### config.mk
export PLATFORM = asap7
export DESIGN_NAME = cache_arbiter
export DESIGN_NICKNAME = d
export VERILOG_FILES = /design/src/rtl/arb_pkg.sv /design/src/rtl/arb_select.sv /design/src/rtl/cache_arbiter.sv
export SDC_FILE = /design/constraint.sdc
export NUM_CORES = 1
export LEC_CHECK = 0
export ABC_AREA = 1
export BUFFER_PORTS_ARGS = -buffer_cell BUFx4_ASAP7_75t_R
export CAP_MARGIN = 20
export CORE_AREA = 1 1 46.3 46.5
export CORNER = BC
export CTS_CLUSTER_SIZE = 25
export DETAILED_ROUTE_END_ITERATION = 8
export DIE_AREA = 0 0 47.3 47.5
export GPL_TIMING_DRIVEN = 0
export SYNTH_ARGS = -nofsm -noshare
export SYNTH_HDL_FRONTEND = slang
export SYNTH_SLANG_ARGS = --single-unit
### constraint.sdc
# times in ps, capacitances in fF
create_clock -name clk -period 200 [get_ports clk]
set_input_delay 40 -clock clk [delete_from_list [all_inputs] [get_ports clk]]
set_output_delay 40 -clock clk [all_outputs]
set_load 5 [all_outputs]
### src/rtl/arb_pkg.sv
// Shared types and constants for the I/D cache-miss arbiter.
package arb_pkg;

  localparam int unsigned ADDR_W = 32;
  localparam int unsigned LINE_W = 256;

  localparam int unsigned ARB_FIXED = 0;
  localparam int unsigned ARB_RR    = 1;

  typedef enum logic [1:0] {
    IDLE,
    SERVE_I,
    SERVE_D,
    RELEASE
  } arb_state_t;

  typedef enum logic {
    OWN_I,
    OWN_D
  } owner_t;

  typedef enum logic [1:0] {
    OP_NONE,
    OP_READ,
    OP_WRITE
  } op_t;

  function automatic owner_t other_owner(input owner_t o);
    return (o == OWN_I) ? OWN_D : OWN_I;
  endfunction

endpackage

### src/rtl/arb_select.sv
// Combinational tie-break between the two miss ports.
module arb_select
  import arb_pkg::*;
#(
  parameter int unsigned ARB_MODE = ARB_RR
) (
  input  logic   i_req,
  input  logic   d_req,
  input  owner_t last_owner,
  output logic   grant_valid,
  output owner_t grant_owner
);

  always_comb begin
    grant_valid = i_req | d_req;
    grant_owner = OWN_I;
    if (i_req && d_req) begin
      // Round-robin hands a tie to whoever was not granted last.
      if (ARB_MODE == ARB_FIXED) grant_owner = OWN_D;
      else                       grant_owner = other_owner(last_owner);
    end else if (d_req) begin
      grant_owner = OWN_D;
    end
  end

endmodule

### src/rtl/cache_arbiter.sv
// Shares the cacheline adaptor between I-cache and D-cache miss ports.
// One owner at a time; request fields are latched on grant and held until resp.
module cache_arbiter
  import arb_pkg::*;
#(
  parameter int unsigned ARB_MODE    = ARB_RR,
  parameter int unsigned TIMEOUT_CYC = 1024
) (
  input  logic              clk,
  input  logic              rst,
  input  logic              i_read_i,
  input  logic [ADDR_W-1:0] i_address_i,
  output logic [LINE_W-1:0] i_line_o,
  output logic              i_resp_o,
  input  logic              d_read_i,
  input  logic              d_write_i,
  input  logic [ADDR_W-1:0] d_address_i,
  input  logic [LINE_W-1:0] d_line_i,
  output logic [LINE_W-1:0] d_line_o,
  output logic              d_resp_o,
  output logic [ADDR_W-1:0] mem_address_o,
  output logic [LINE_W-1:0] mem_line_o,
  output logic              mem_read_o,
  output logic              mem_write_o,
  input  logic [LINE_W-1:0] mem_line_i,
  input  logic              mem_resp_i,
  output logic              err_o
);

  localparam bit          WD_EN = (TIMEOUT_CYC != 0);
  localparam int unsigned WD_W  = (TIMEOUT_CYC > 1) ? $clog2(TIMEOUT_CYC + 1) : 1;
  localparam logic [WD_W-1:0] WD_MAX = WD_W'(TIMEOUT_CYC);

  arb_state_t        state, state_nxt;
  owner_t            last_owner;
  owner_t            grant_owner;
  op_t               op_q;
  logic              grant_valid;
  logic              grant;
  logic              serving;
  logic [ADDR_W-1:0] addr_q;
  logic [LINE_W-1:0] line_q;
  logic [WD_W-1:0]   wd_cnt, wd_nxt;
  logic              err_q;

  arb_select #(.ARB_MODE(ARB_MODE)) u_select (
    .i_req       (i_read_i),
    .d_req       (d_read_i | d_write_i),
    .last_owner  (last_owner),
    .grant_valid (grant_valid),
    .grant_owner (grant_owner)
  );

  assign serving = (state == SERVE_I) || (state == SERVE_D);
  assign grant   = (state == IDLE) && grant_valid;

  always_comb begin
    state_nxt = state;
    case (state)
      IDLE:             if (grant_valid) state_nxt = (grant_owner == OWN_D) ? SERVE_D : SERVE_I;
      SERVE_I, SERVE_D: if (mem_resp_i) state_nxt = RELEASE;
      RELEASE:          state_nxt = IDLE;
      default:          state_nxt = IDLE;
    endcase
  end

  // Watchdog restarts on every grant and saturates at the timeout value.
  always_comb begin
    wd_nxt = wd_cnt;
    if (grant)                                    wd_nxt = '0;
    else if (serving && WD_EN && wd_cnt != WD_MAX) wd_nxt = wd_cnt + WD_W'(1);
  end

  always_ff @(posedge clk) begin
    if (rst) begin
      state      <= IDLE;
      last_owner <= OWN_I;
      op_q       <= OP_NONE;
      addr_q     <= '0;
      line_q     <= '0;
      wd_cnt     <= '0;
      err_q      <= 1'b0;
    end else begin
      state  <= state_nxt;
      wd_cnt <= wd_nxt;
      if (serving && WD_EN && wd_nxt == WD_MAX) err_q <= 1'b1;
      if (grant) begin
        last_owner <= grant_owner;
        if (grant_owner == OWN_D) begin
          addr_q <= d_address_i;
          line_q <= d_line_i;
          op_q   <= d_write_i ? OP_WRITE : OP_READ;
        end else begin
          addr_q <= i_address_i;
          line_q <= '0;
          op_q   <= OP_READ;
        end
      end
    end
  end

  assign mem_read_o    = serving && (op_q == OP_READ);
  assign mem_write_o   = serving && (op_q == OP_WRITE);
  assign mem_address_o = addr_q;
  assign mem_line_o    = line_q;
  assign i_line_o      = mem_line_i;
  assign d_line_o      = mem_line_i;
  assign i_resp_o      = (state == SERVE_I) && mem_resp_i;
  assign d_resp_o      = (state == SERVE_D) && mem_resp_i;
  assign err_o         = err_q;

endmodule

[Word level (Yosys, flattened, before mapping)]
Cells that the tools add are included.
W data, S select, Z words.
Storage, ports and cells
  register bits after elaboration: 305
  logic and storage cells: 44
  input bits: 582
  output and inout bits: 805
Cells by class
  muxes and demuxes: 13
  reduce and logical (&&, ||, !) cells: 12
  equal/unequal tests: 9
  $add $sub $neg: 1
  bitwise logic cells: 2
Operators by type and width (count)
  $mux W256: 1
  $mux W32: 1
  $mux W11: 2
  $add A11 B1 Y11 const B: 1
  $eq A11 B11 Y1 const B: 1
  $ne A11 B11 Y1 const B: 1
  $mux W2: 5
  $logic_and A1 B1 Y1: 8
  $eq A2 B2 Y1 const B: 3
  $pmux W2 S3: 1
  $eq A2 B1 Y1 const B: 2
  $ne A2 B2 Y1 const B: 2
  $mux W1: 3
  $logic_not A2 Y1: 1
  $or A1 B1 Y1: 2
  $reduce_and A2 Y1: 1
  $reduce_or A2 Y1: 1
  $logic_or A1 B1 Y1: 1

[Depth between registers and ports, before layout]
Gate-level depths: netlist of run 1.
  depth in word-level cells: 7
  gate-level depth with buffers: 10
  mapped depth without buffers: 9

[Modules after synthesis]
From an unflattened synthesis of run 1, not the netlist that was laid out.
Unflattened totals
  cells, all modules: 1755
  area, all modules: 203.056 um2
By module, submodules not included
  cache_arbiter: cells an instance 1752, instances 1, area each 202.793 um2, sequential area each 88.938 um2
  arb_select: cells an instance 3, instances 1, area each 0.262 um2, sequential area each 0.000 um2

[Worst setup path before layout of run 1]
No wires, ideal clock.
  path type: register -> register
  from: register state[0]
  to: register err_q, in the netlist err_o
  stages on the path, launching flop included: 10
  path slack: 8.2 ps
  data required time: 185.0 ps
  arrival: 176.8 ps
  path buffers: 1
  clock period less this slack: 191.8 ps
  setup time: 15.0 ps
  path through: DFFHQNx1 BUFx6f NAND2x2 AOI21x1 INVx2 NAND2x1 AOI21x1 AOI211x1 NAND3x1 OAI21x1
Between the ends
  longest elaborated chain between the ends: 7
  elaborated cells on any way between the ends: 10
  classes of those cells: 3 x eq/ne; 2 x mux; 5 x reduce/logical
Ends and longest elaborated chain
  start, declared: line cache_arbiter.sv:34  | arb_state_t state, state_nxt;
  start signal, assigned: line cache_arbiter.sv:84  | state <= state_nxt;
  $eq A2 B1 Y1 / $eq A2 B2 Y1 (equally long branches): line cache_arbiter.sv:54  | assign serving = (state == SERVE_I) || (state == SERVE_D);
  $logic_or A1 B1 Y1: line cache_arbiter.sv:54
  $logic_and A1 B1 Y1: line cache_arbiter.sv:71  | else if (serving && WD_EN && wd_cnt != WD_MAX) wd_nxt = wd_cnt + WD_W'(1);
  $mux W11: line cache_arbiter.sv:71
  $mux W11: line cache_arbiter.sv:70  | if (grant) wd_nxt = '0;
  $eq A11 B11 Y1: line cache_arbiter.sv:86  | if (serving && WD_EN && wd_nxt == WD_MAX) err_q <= 1'b1;
  $logic_and A1 B1 Y1 *: line cache_arbiter.sv:86
  end signal, assigned: line cache_arbiter.sv:82  | err_q <= 1'b0;
  end signal, assigned: line cache_arbiter.sv:86
  end, declared: line cache_arbiter.sv:44  | logic err_q;
Every way passes the cells marked *; elsewhere a longest branch is shown, timed or not.
A chain may end at the register's enable or synchronous reset.

[Final worst setup path of run 1]
  from: register state[1]
  to: output port mem_write_o
Between the ends
  longest elaborated chain between the ends: 3
  elaborated cells on any way between the ends: 4
  classes of those cells: 2 x eq/ne; 2 x reduce/logical
Ends and longest elaborated chain
  $eq A2 B1 Y1 / $eq A2 B2 Y1 (equally long branches): line cache_arbiter.sv:54
  $logic_or A1 B1 Y1 *: line cache_arbiter.sv:54
  $logic_and A1 B1 Y1 *: line cache_arbiter.sv:103  | assign mem_write_o = serving && (op_q == OP_WRITE);
  end, declared: line cache_arbiter.sv:24  | output logic mem_write_o,
Marked as above.

==> impl_metrics.toml, run 1 <==
[global_routing]
grt_pass1_vias = 23000
track_usage = 0.0844
grt_pass1_wl_um = 20600
grt-ovfl-total = 0
grt_max_degree = 24

[cts]
clock-sinks = 305
cts_root_buffer = "BUFx16f"
clock_path_buffers = 3
cts_max_level = 1
path_clk_slew_ps = 15
cts_buffers = 20
clkLatencyLatePin_ps = 70
cts_tree = "done"

[power]
p_total_mw = 13.5
power_density_nw_per_um2 = 32600
power.share.sequential = 0.262
power.switching_mw = 4.88
leakagePower_nw = 270
p_comb_frac = 0.554
p_int_mw = 8.63
pwr-share-clk = 0.184
switching_share = 0.361
ir_drop_mv = 12.3

[yosys]
synthFlopType = "DFFHQNx1"
syn_inst = 1699
ys_ff_latch = 305
synth.largest_area_cell = "DFFHQNx1"
yosysMostFrequentCell = "BUFx2"
synth_commonest_cells = "584 x BUFx2, 307 x INVx1, 305 x DFFHQNx1, 258 x AO32x1"
synth.cell_area_um2 = 202
syn_nets = 2281
yosys_warnings = 1
ys_types = 27
yosysTopAreaCellShare = 0.440
postSynth.asyncResetShare = 0
syn_avg_cell_area_um2 = 0.119
yosysSeqAreaShare = 0.440
synthTopCellsByArea = "DFFHQNx1 44%, BUFx2 21%, AO32x1 15%"

[sta]
period_minus_slack_ps = 229
fin_hold_ws_ps = 9.60
drv_slew = 0
final_hold_viol_count = 0
rsz0062_at_grt = "yes"
fmax_mhz = 4370
fin_ws_ps = -28.9
relSlewSlack = 0.817
timing.setup.tns_ps = -2817
fin_crit_sh = 1.14
tightest_slew_ps = 58.5
finalClockSkew_ps = 10.5
setup_viol = 261

[drt]
drt-pass1-iter-count = 4
vias = 24700
wl_per_cell_um = 4.14
drt_iter0_drc = 362
avgViaCountPerCell = 6.11
ant_nets = 0
route.detailed.drc = 0
wirelength_um = 16700

[finish]
final_layout_size_suffix_gt1_frac = 0.731
final_design_area_no_fill_um2 = 414
area_growth_pct = 105
n_antenna_cell = 0
final_nets = 4189
fin_util = 0.202

[worst_hold_path]
hp-class = "primary input to flip-flop"

[place]
port_buffers = 1129
placed_cell_area_um2 = 330
detailed_place_hpwl_um = 14700
place.gp.congestion = 0.620

[die]
io_pins = 1387
dieArea_um2 = 2250
die_h_um = 47.5
die_width_um = 47.3
start_util = 0.0984
placementRows = 168
core_um2 = 2050

[critical_path]
crit_arrival_ps = 189
critPathKind = "flip-flop to output pin"
critPathCaptureType = "output pin"
cp.required_ps = 160
path_max_fanout = 3
start_kind = "flip-flop"

[outcome]
status = "finished with violations"
violations = "setup timing"

[flow_run]
cap_violations = 0
state kept, by name (all words and copies together), names as in the netlist:
| signal | cells |
|---|---|
| wd_cnt | 11 |
| state | 2 |
| last_owner | 1 |
| err_o | 1 |
| mem_address_o | 32 |
| op_q | 2 |
| mem_line_o | 256 |
kinds of logic (layout without fill, tap and decap cells):
group / after synthesis / in the layout / synth area share
buf+inv: 929 / 2848 / 0.301
compound gates: 383 / 383 / 0.216
flops: 305 / 305 / 0.440
simple gates: 80 / 80 / 0.0408
xor+xnor: 2 / 2 / 0.00159
layout make-up:
cell class / count / area [um^2]
inverter: 309 / 13.9
multi-input combinational: 465 / 52.9
sequential: 305 / 88.9
clock buffer: 25 / 9.65
clock inverter: 8 / 2.04
tap: 421 / 12.3
fill: 8322 / 1640
buffer: 614 / 52.2
timing repair buffer: 1892 / 182
worst max-delay path, stage by stage (launching register included):
cell and delay (ps):
DFFHQNx1 47, XOR2x2 32, AND3x1 21, BUFx6f 15
layout by cell type, fill, tap and decap left out, types with 2 or more instances in the layout:
master	Yosys	final
BUFx2	584	1231
BUFx4	0	1037
DFFHQNx1	305	305
INVx1	307	288
AO32x1	258	258
BUFx6f	25	103
BUFx12f	0	62
BUFx4f	6	42
OA21x2	36	36
AO21x1	36	35
BUFx3	5	33
NAND2x1	25	25
AO22x2	0	19
BUFx24	0	19
INVx2	2	17
NOR2x1	20	17
AO22x1	32	13
AOI21x1	11	11
NOR2x2	7	10
AND2x2	11	10
OAI21x1	8	8
AND3x1	6	5
NAND3x1	5	5
INVx3	0	4
NOR3x1	3	3
BUFx16f	0	3
CKINVDCx8	0	2
metal layers:
layer,wire length [um],GRT usage,part of all wire
M2,4640,0.135,0.28
M3,6440,0.142,0.39
M4,3790,0.0971,0.23
M5,1770,0.0496,0.11
M6,44,0.00213,0.0026
M7,14,0.000612,0.00084
worst paths after layout:
path / startpoint / end / slack (ps) / cells past startpoint
min reg2reg: op_q[0] / op_q[0] / 39 / 1
min: d_line_i[48] / mem_line_o[48] / 10 / 3
max reg2reg: state[1] / mem_line_o[68] / -23 / 10
max: state[1] / mem_write_o / -29 / 3
metrics by stage:
stage / std cells / setup WS [ps]
after detailed placement: 3249 / -65.9
after global routing: 4039 / -39.5
after global placement: 3249 / -64.6
final: 4039 / -28.9
after floorplan: 1699 / 8.22
after CTS: 4023 / -44.1
power by group through the flow:
stage / clock [mW] / sequential [mW] / combinational, mW
final: 2.49 / 3.54 / 7.49
after global routing: 2.59 / 3.56 / 7.78
after CTS: 2.53 / 3.53 / 7.26
after detailed placement: 0 / 3.61 / 5.72
after global placement: 0 / 3.61 / 5.70
after floorplan: 0 / 3.60 / 3.34
what timing repair did:
action,in CTS,in global routing
gates cloned,29,11
hold buffers,671,0
pin swaps,152,111
hold endpoints to repair,294,0
resized for setup,350,107
setup buffers,41,22
endpoints found under the setup margin,387,297
Power figures use the tool's default switching activity.
==> run 2, diff against run 1 <==
- CAP_MARGIN: 20 -> not set
- CORE_AREA: 1 1 46.3 46.5 -> 0.8 0.8 46.1 46.3
- DIE_AREA: 0 0 47.3 47.5 -> 0 0 46.9 47.1
==> impl_metrics.toml, run 2 (synthesis results as in run 1) <==
[outcome]
status = "finished with violations"
violations = "setup timing"

[die]
placementRows = 168
start_util = 0.0984
io_pins = 1387
core_um2 = 2050
dieArea_um2 = 2210
die_h_um = 47.1
die_width_um = 46.9

[sta]
relSlewSlack = 0.810
rsz0062_at_grt = "yes"
finalClockSkew_ps = 7.86
fin_ws_ps = -26.4
tightest_slew_ps = 60.9
timing.setup.tns_ps = -3515
period_minus_slack_ps = 226
drv_slew = 0
setup_viol = 291
fmax_mhz = 4420
fin_crit_sh = 1.13
final_hold_viol_count = 0

[drt]
wl_m2_um = 4690
ant_nets = 0
dr_wl_m4_um = 3560
avgViaCountPerCell = 6.12
drt-pass1-iter-count = 4
route.detailed.drc = 0
wl_per_cell_um = 4.03
wl_m3_um = 6260
vias = 24500
drt_iter0_drc = 447
wirelength_um = 16100
highest_layer = "M6"

[flow_run]
cap_violations = 0

[place]
detailed_place_hpwl_um = 14400
placed_cell_area_um2 = 330
dp.cells = 3249
port_buffers = 1129
place.gp.congestion = 0.624

[critical_path]
crit_arrival_ps = 186
critPathCaptureType = "output pin"
reg2reg_depth = 10
r2r_start = "state[0]"
critPathKind = "flip-flop to output pin"
r2r_slack_ps = -22
start_kind = "flip-flop"
cp.required_ps = 160
path_max_fanout = 3
r2r_end = "mem_line_o[39]"

[finish]
final_nets = 4142
final_design_area_no_fill_um2 = 399
layout_common_cells = "1241 x BUFx2, 1127 x BUFx4, 305 x INVx1, 305 x DFFHQNx1, 258 x AO32x1"
n_antenna_cell = 0
final_layout_size_suffix_gt1_frac = 0.717
final_common_cell = "BUFx2"
area_growth_pct = 97.4
fill_cells = 8389
largest_reg_flops = 256
instances_no_fill = 3995

[worst_hold_path]
hp-start = "d_line_i[137]"
hp-class = "primary input to flip-flop"
hold_depth = 3
holdPathEnd = "mem_line_o[137]"

[global_routing]
grt_max_degree = 25
track_usage = 0.0831
grt_pass1_vias = 22900
grt-ovfl-total = 0
grt_pass1_wl_um = 20100

[power]
leakagePower_nw = 251
power.share.sequential = 0.282
p_total_mw = 12.5
power_density_nw_per_um2 = 31400
ir_drop_mv = 10.7
power.switching_mw = 4.60
pwr-share-clk = 0.207
p_comb_frac = 0.511
p_int_mw = 7.92
switching_share = 0.368

[cts]
clkLatencyLatePin_ps = 70
cts_root_buffer = "BUFx16f"
clock-sinks = 305
path_clk_slew_ps = 19
cts_buffers = 21
cts_max_level = 1
clock_path_buffers = 3
cts_tree = "done"
[run 2: through the flow]
step | setup slack, ps | util | hold WS, ps
finish | -26.4 | 0.194 | 7.83
global route | -37.3 | 0.194 | 5.65
CTS | -42.5 | 0.194 | -2.85
detailed placement | -66.4 | 0.161 | 39.2
global placement | -64.4 | 0.161 | 38.5
floorplan | 8.22 | - | 37.6
[run 2: area by class of cell]
| class | count | area (um^2) | area share |
|---|---|---|---|
| well taps | 421 | 12.3 | 0.0308 |
| flip-flops and latches | 305 | 88.9 | 0.223 |
| plain buffers | 618 | 48.9 | 0.122 |
| multi-input cells | 465 | 52.5 | 0.132 |
| clock inverters | 9 | 2.67 | 0.00669 |
| clock buffers | 28 | 10.2 | 0.0255 |
| inverters | 309 | 13.6 | 0.0341 |
| repair buffers | 1840 | 170 | 0.426 |
[run 2: routing by layer]
| layer | vias up | global-route usage |
|---|---|---|
| M7 | - | 0 |
| M6 | 0 | 0 |
| M5 | 12 | 0.0439 |
| M4 | 860 | 0.0938 |
| M3 | 2482 | 0.142 |
| M2 | 12300 | 0.137 |
| M1 | 8849 | - |
[run 2: worst max-delay path: stages (launching register included)]
cell and delay (ps):
DFFHQNx1 44, XOR2x2 31, AND3x1 21, BUFx6f 15
[run 2: worst max-delay path by stage]
stage / end / depth (start not counted) / startpoint / slack, ps
after detailed placement: mem_line_o[128] / 8 / i_read_i / -66
after floorplan: err_o / 9 / state[0] / 8
after global placement: mem_line_o[133] / 8 / i_read_i / -64
after CTS: mem_write_o / 4 / state[1] / -42
final: mem_write_o / 3 / state[0] / -26
after global routing: mem_write_o / 3 / state[0] / -37
[run 2: what timing repair did]
| action | in CTS | in global routing |
|---|---|---|
| resized for setup | 82 | 8 |
| pin swaps | 9 | 7 |
| endpoints found under the setup margin | 357 | 300 |
| setup buffers | 30 | 3 |
| hold endpoints to repair | 294 | 0 |
| gates cloned | 11 | 1 |
| hold buffers | 666 | 0 |
[run 2: power groups by stage]
stage / registers [mW] / logic, mW / clock network [mW]
global route: 3.55 / 6.67 / 2.70
CTS: 3.53 / 6.45 / 2.64
finish: 3.53 / 6.40 / 2.59
global placement: 3.61 / 5.64 / 0
floorplan: 3.60 / 3.34 / 0
detailed placement: 3.61 / 5.66 / 0
==> run 3, diff against run 2 <==
- ABC_AREA: 1 -> 0
==> impl_metrics.toml, run 3 <==
[drt]
ant_nets = 0
route.detailed.drc = 0
wl_per_cell_um = 4.23
avgViaCountPerCell = 6.19
wirelength_um = 16900
vias = 24700
drt_iter0_drc = 344
drt-pass1-iter-count = 4

[global_routing]
grtUsagem4 = 0.0908
grt-busiest-layer = "M2"
grt_pass1_wl_um = 20800
track_usage = 0.0869
use_m2 = 0.146
grt-ovfl-total = 0
grt_pass1_vias = 22900
use_m3 = 0.145
grt_max_degree = 26

[finish]
final_common_cell = "BUFx2"
fill_cells = 8177
final_layout_size_suffix_gt1_frac = 0.739
n_antenna_cell = 0
fin_util = 0.200
final_nets = 4140
area_growth_pct = 107
instances_no_fill = 3994
largest_reg_flops = 256
layout_common_cells = "1171 x BUFx2, 1098 x BUFx4, 303 x DFFHQNx1, 296 x INVx1, 256 x AO32x1"

[sta]
setup_viol = 281
drv_slew = 0
tightest_slew_ps = 74.4
finalClockSkew_ps = 5.90
fin_ws_ps = -26.7
final_hold_viol_count = 0
fmax_mhz = 4410
rsz0062_at_grt = "yes"
period_minus_slack_ps = 227
relSlewSlack = 0.767
fin_crit_sh = 1.13

[critical_path]
start_kind = "flip-flop"
critical-path-top-delay-family = "flip-flops"
crit_arrival_ps = 187
critPathCaptureType = "output pin"
reg2reg_depth = 10
cp_cell_sequence = "XOR2x2 -> AND3x1 -> BUFx6f"
max_stage_delay_ps = 48
path_max_fanout = 3
cp_num_buf_inv = 1
cp_num_cells = 3
critPathKind = "flip-flop to output pin"
cp.required_ps = 160
crit_slowest_cell = "DFFHQNx2"

[yosys]
synth.cell_area_um2 = 198
synthSimpleGateAreaFrac = 0.0670
synth_commonest_cells = "608 x BUFx2, 305 x DFFHQNx1, 298 x INVx1, 256 x AO32x1, 76 x AND2x2"
postSynth.asyncResetShare = 0
yosysMostFrequentCell = "BUFx2"
synthTopCellsByArea = "DFFHQNx1 45%, BUFx2 22%, AO32x1 15%"
synth_compound_gate_area_share = 0.184
synth.largest_area_cell = "DFFHQNx1"
yosysSeqAreaShare = 0.450
ys_types = 33
synth_xor_area_frac = 0.00568
synthAdderAreaFrac = 0
yosysTopAreaCellShare = 0.450
ys_ff_latch = 305
synthFlopType = "DFFHQNx1"
syn_inst = 1684
yosys_warnings = 1
syn_nets = 2266
synth_comb_area_leader = "buffers and inverters"
syn_avg_cell_area_um2 = 0.117

[cts]
cts_tree = "done"
path_clk_slew_ps = 13
clkLatencyLatePin_ps = 69
cts_root_buffer = "BUFx16f"
clock-sinks = 305
cts_buffers = 21
clock_path_buffers = 3
cts_max_level = 1

[die]
die_h_um = 47.1
core_um2 = 2050
start_util = 0.0963
placementRows = 168
dieArea_um2 = 2210
io_pins = 1387
die_width_um = 46.9

[flow_run]
cap_violations = 0

[power]
p_total_mw = 13.1
ir_drop_mv = 10.1
leakagePower_nw = 271
power_density_nw_per_um2 = 32100

[place]
place.gp.congestion = 0.630
dp.cells = 3235
detailed_place_hpwl_um = 14400
dpl_worst_slack_ps = -50.0
port_buffers = 1130

[worst_hold_path]
hp-class = "primary input to flip-flop"
hold_depth = 3

[outcome]
violations = "setup timing"
status = "finished with violations"
run 3: cell types whose count changed after synthesis, sizes merged, moves of 5 or more:
cell | before | now
AOI21 | 11 | 1
NOR2 | 27 | 4
AND2 | 11 | 76
OA211 | 1 | 35
AND3 | 6 | 12
NAND2 | 26 | 4
NAND3 | 6 | 1
OA21 | 36 | 3
INV | 309 | 298
AO22 | 32 | 2
AO21 | 36 | 4
OR3 | 0 | 37
run 3: final cells by class:
| cell class | instances | area, um^2 | area share |
|---|---|---|---|
| Timing Repair Buffer | 1861 | 181 | 0.441 |
| Sequential cell | 305 | 89.0 | 0.217 |
| Multi-Input combinational cell | 465 | 51.1 | 0.125 |
| Clock buffer | 25 | 9.17 | 0.0224 |
| Buffer | 606 | 51.4 | 0.125 |
| Inverter | 298 | 13.1 | 0.0320 |
| Clock inverter | 13 | 3.12 | 0.00762 |
| Tap cell | 421 | 12.3 | 0.0300 |
run 3: timing repair:
| action | CTS | global route |
|---|---|---|
| endpoints found under the setup margin | 294 | 293 |
| gates resized for setup | 374 | 129 |
| gates cloned | 38 | 9 |
| pin swaps | 116 | 114 |
| hold buffers | 611 | 0 |
| hold endpoints to repair | 259 | 0 |
| setup buffers | 47 | 46 |
run 3: per-stage QoR:
step | hold WS (ps) | cell area, um^2 | setup TNS, ps
2_1_floorplan | 42.6 | 198 | -1.16
3_3_place_gp | 45.6 | 325 | -9155
3_5_place_dp | 45.8 | 325 | -9496
4_1_cts | 0.0694 | 404 | -4334
5_1_grt | 1.57 | 410 | -5799
6_report | 6.48 | 410 | -4124
run 3: power by group:
group,switching (mW),internal (mW)
clock network,1.10,1.45
registers,0.157,3.25
logic,3.50,3.68
run 3: path summary, 6_finish.rpt:
check                  start              end  slack [ps]
max                 state[0]      mem_write_o         -27
min            d_line_i[167]  mem_line_o[167]           6
max reg2reg         state[1]  mem_line_o[224]         -26
min reg2reg  mem_line_o[179]  mem_line_o[179]          46
run 3: cell families after synthesis:
family	count (synthesis)
xor+xnor	7
compound gates	311
simple gates	147
flops	305
buf+inv	914
run 3: worst register-to-register path, stage delays in order (launching register included):
cell and delay [ps]:
DFFHQNx2 48, BUFx3 19, AND2x4 15, BUFx6f 13, AND3x4 26, BUFx6f 19
BUFx6f 13, BUFx6f 13, BUFx12f 14, BUFx6f 22, AO32x1 21
run 3: per-layer routing:
layer	part of all wire	wire length, um
M2	0.29	4940
M3	0.38	6480
M4	0.21	3510
M5	0.11	1910
M6	0.0044	74
M7	0	0
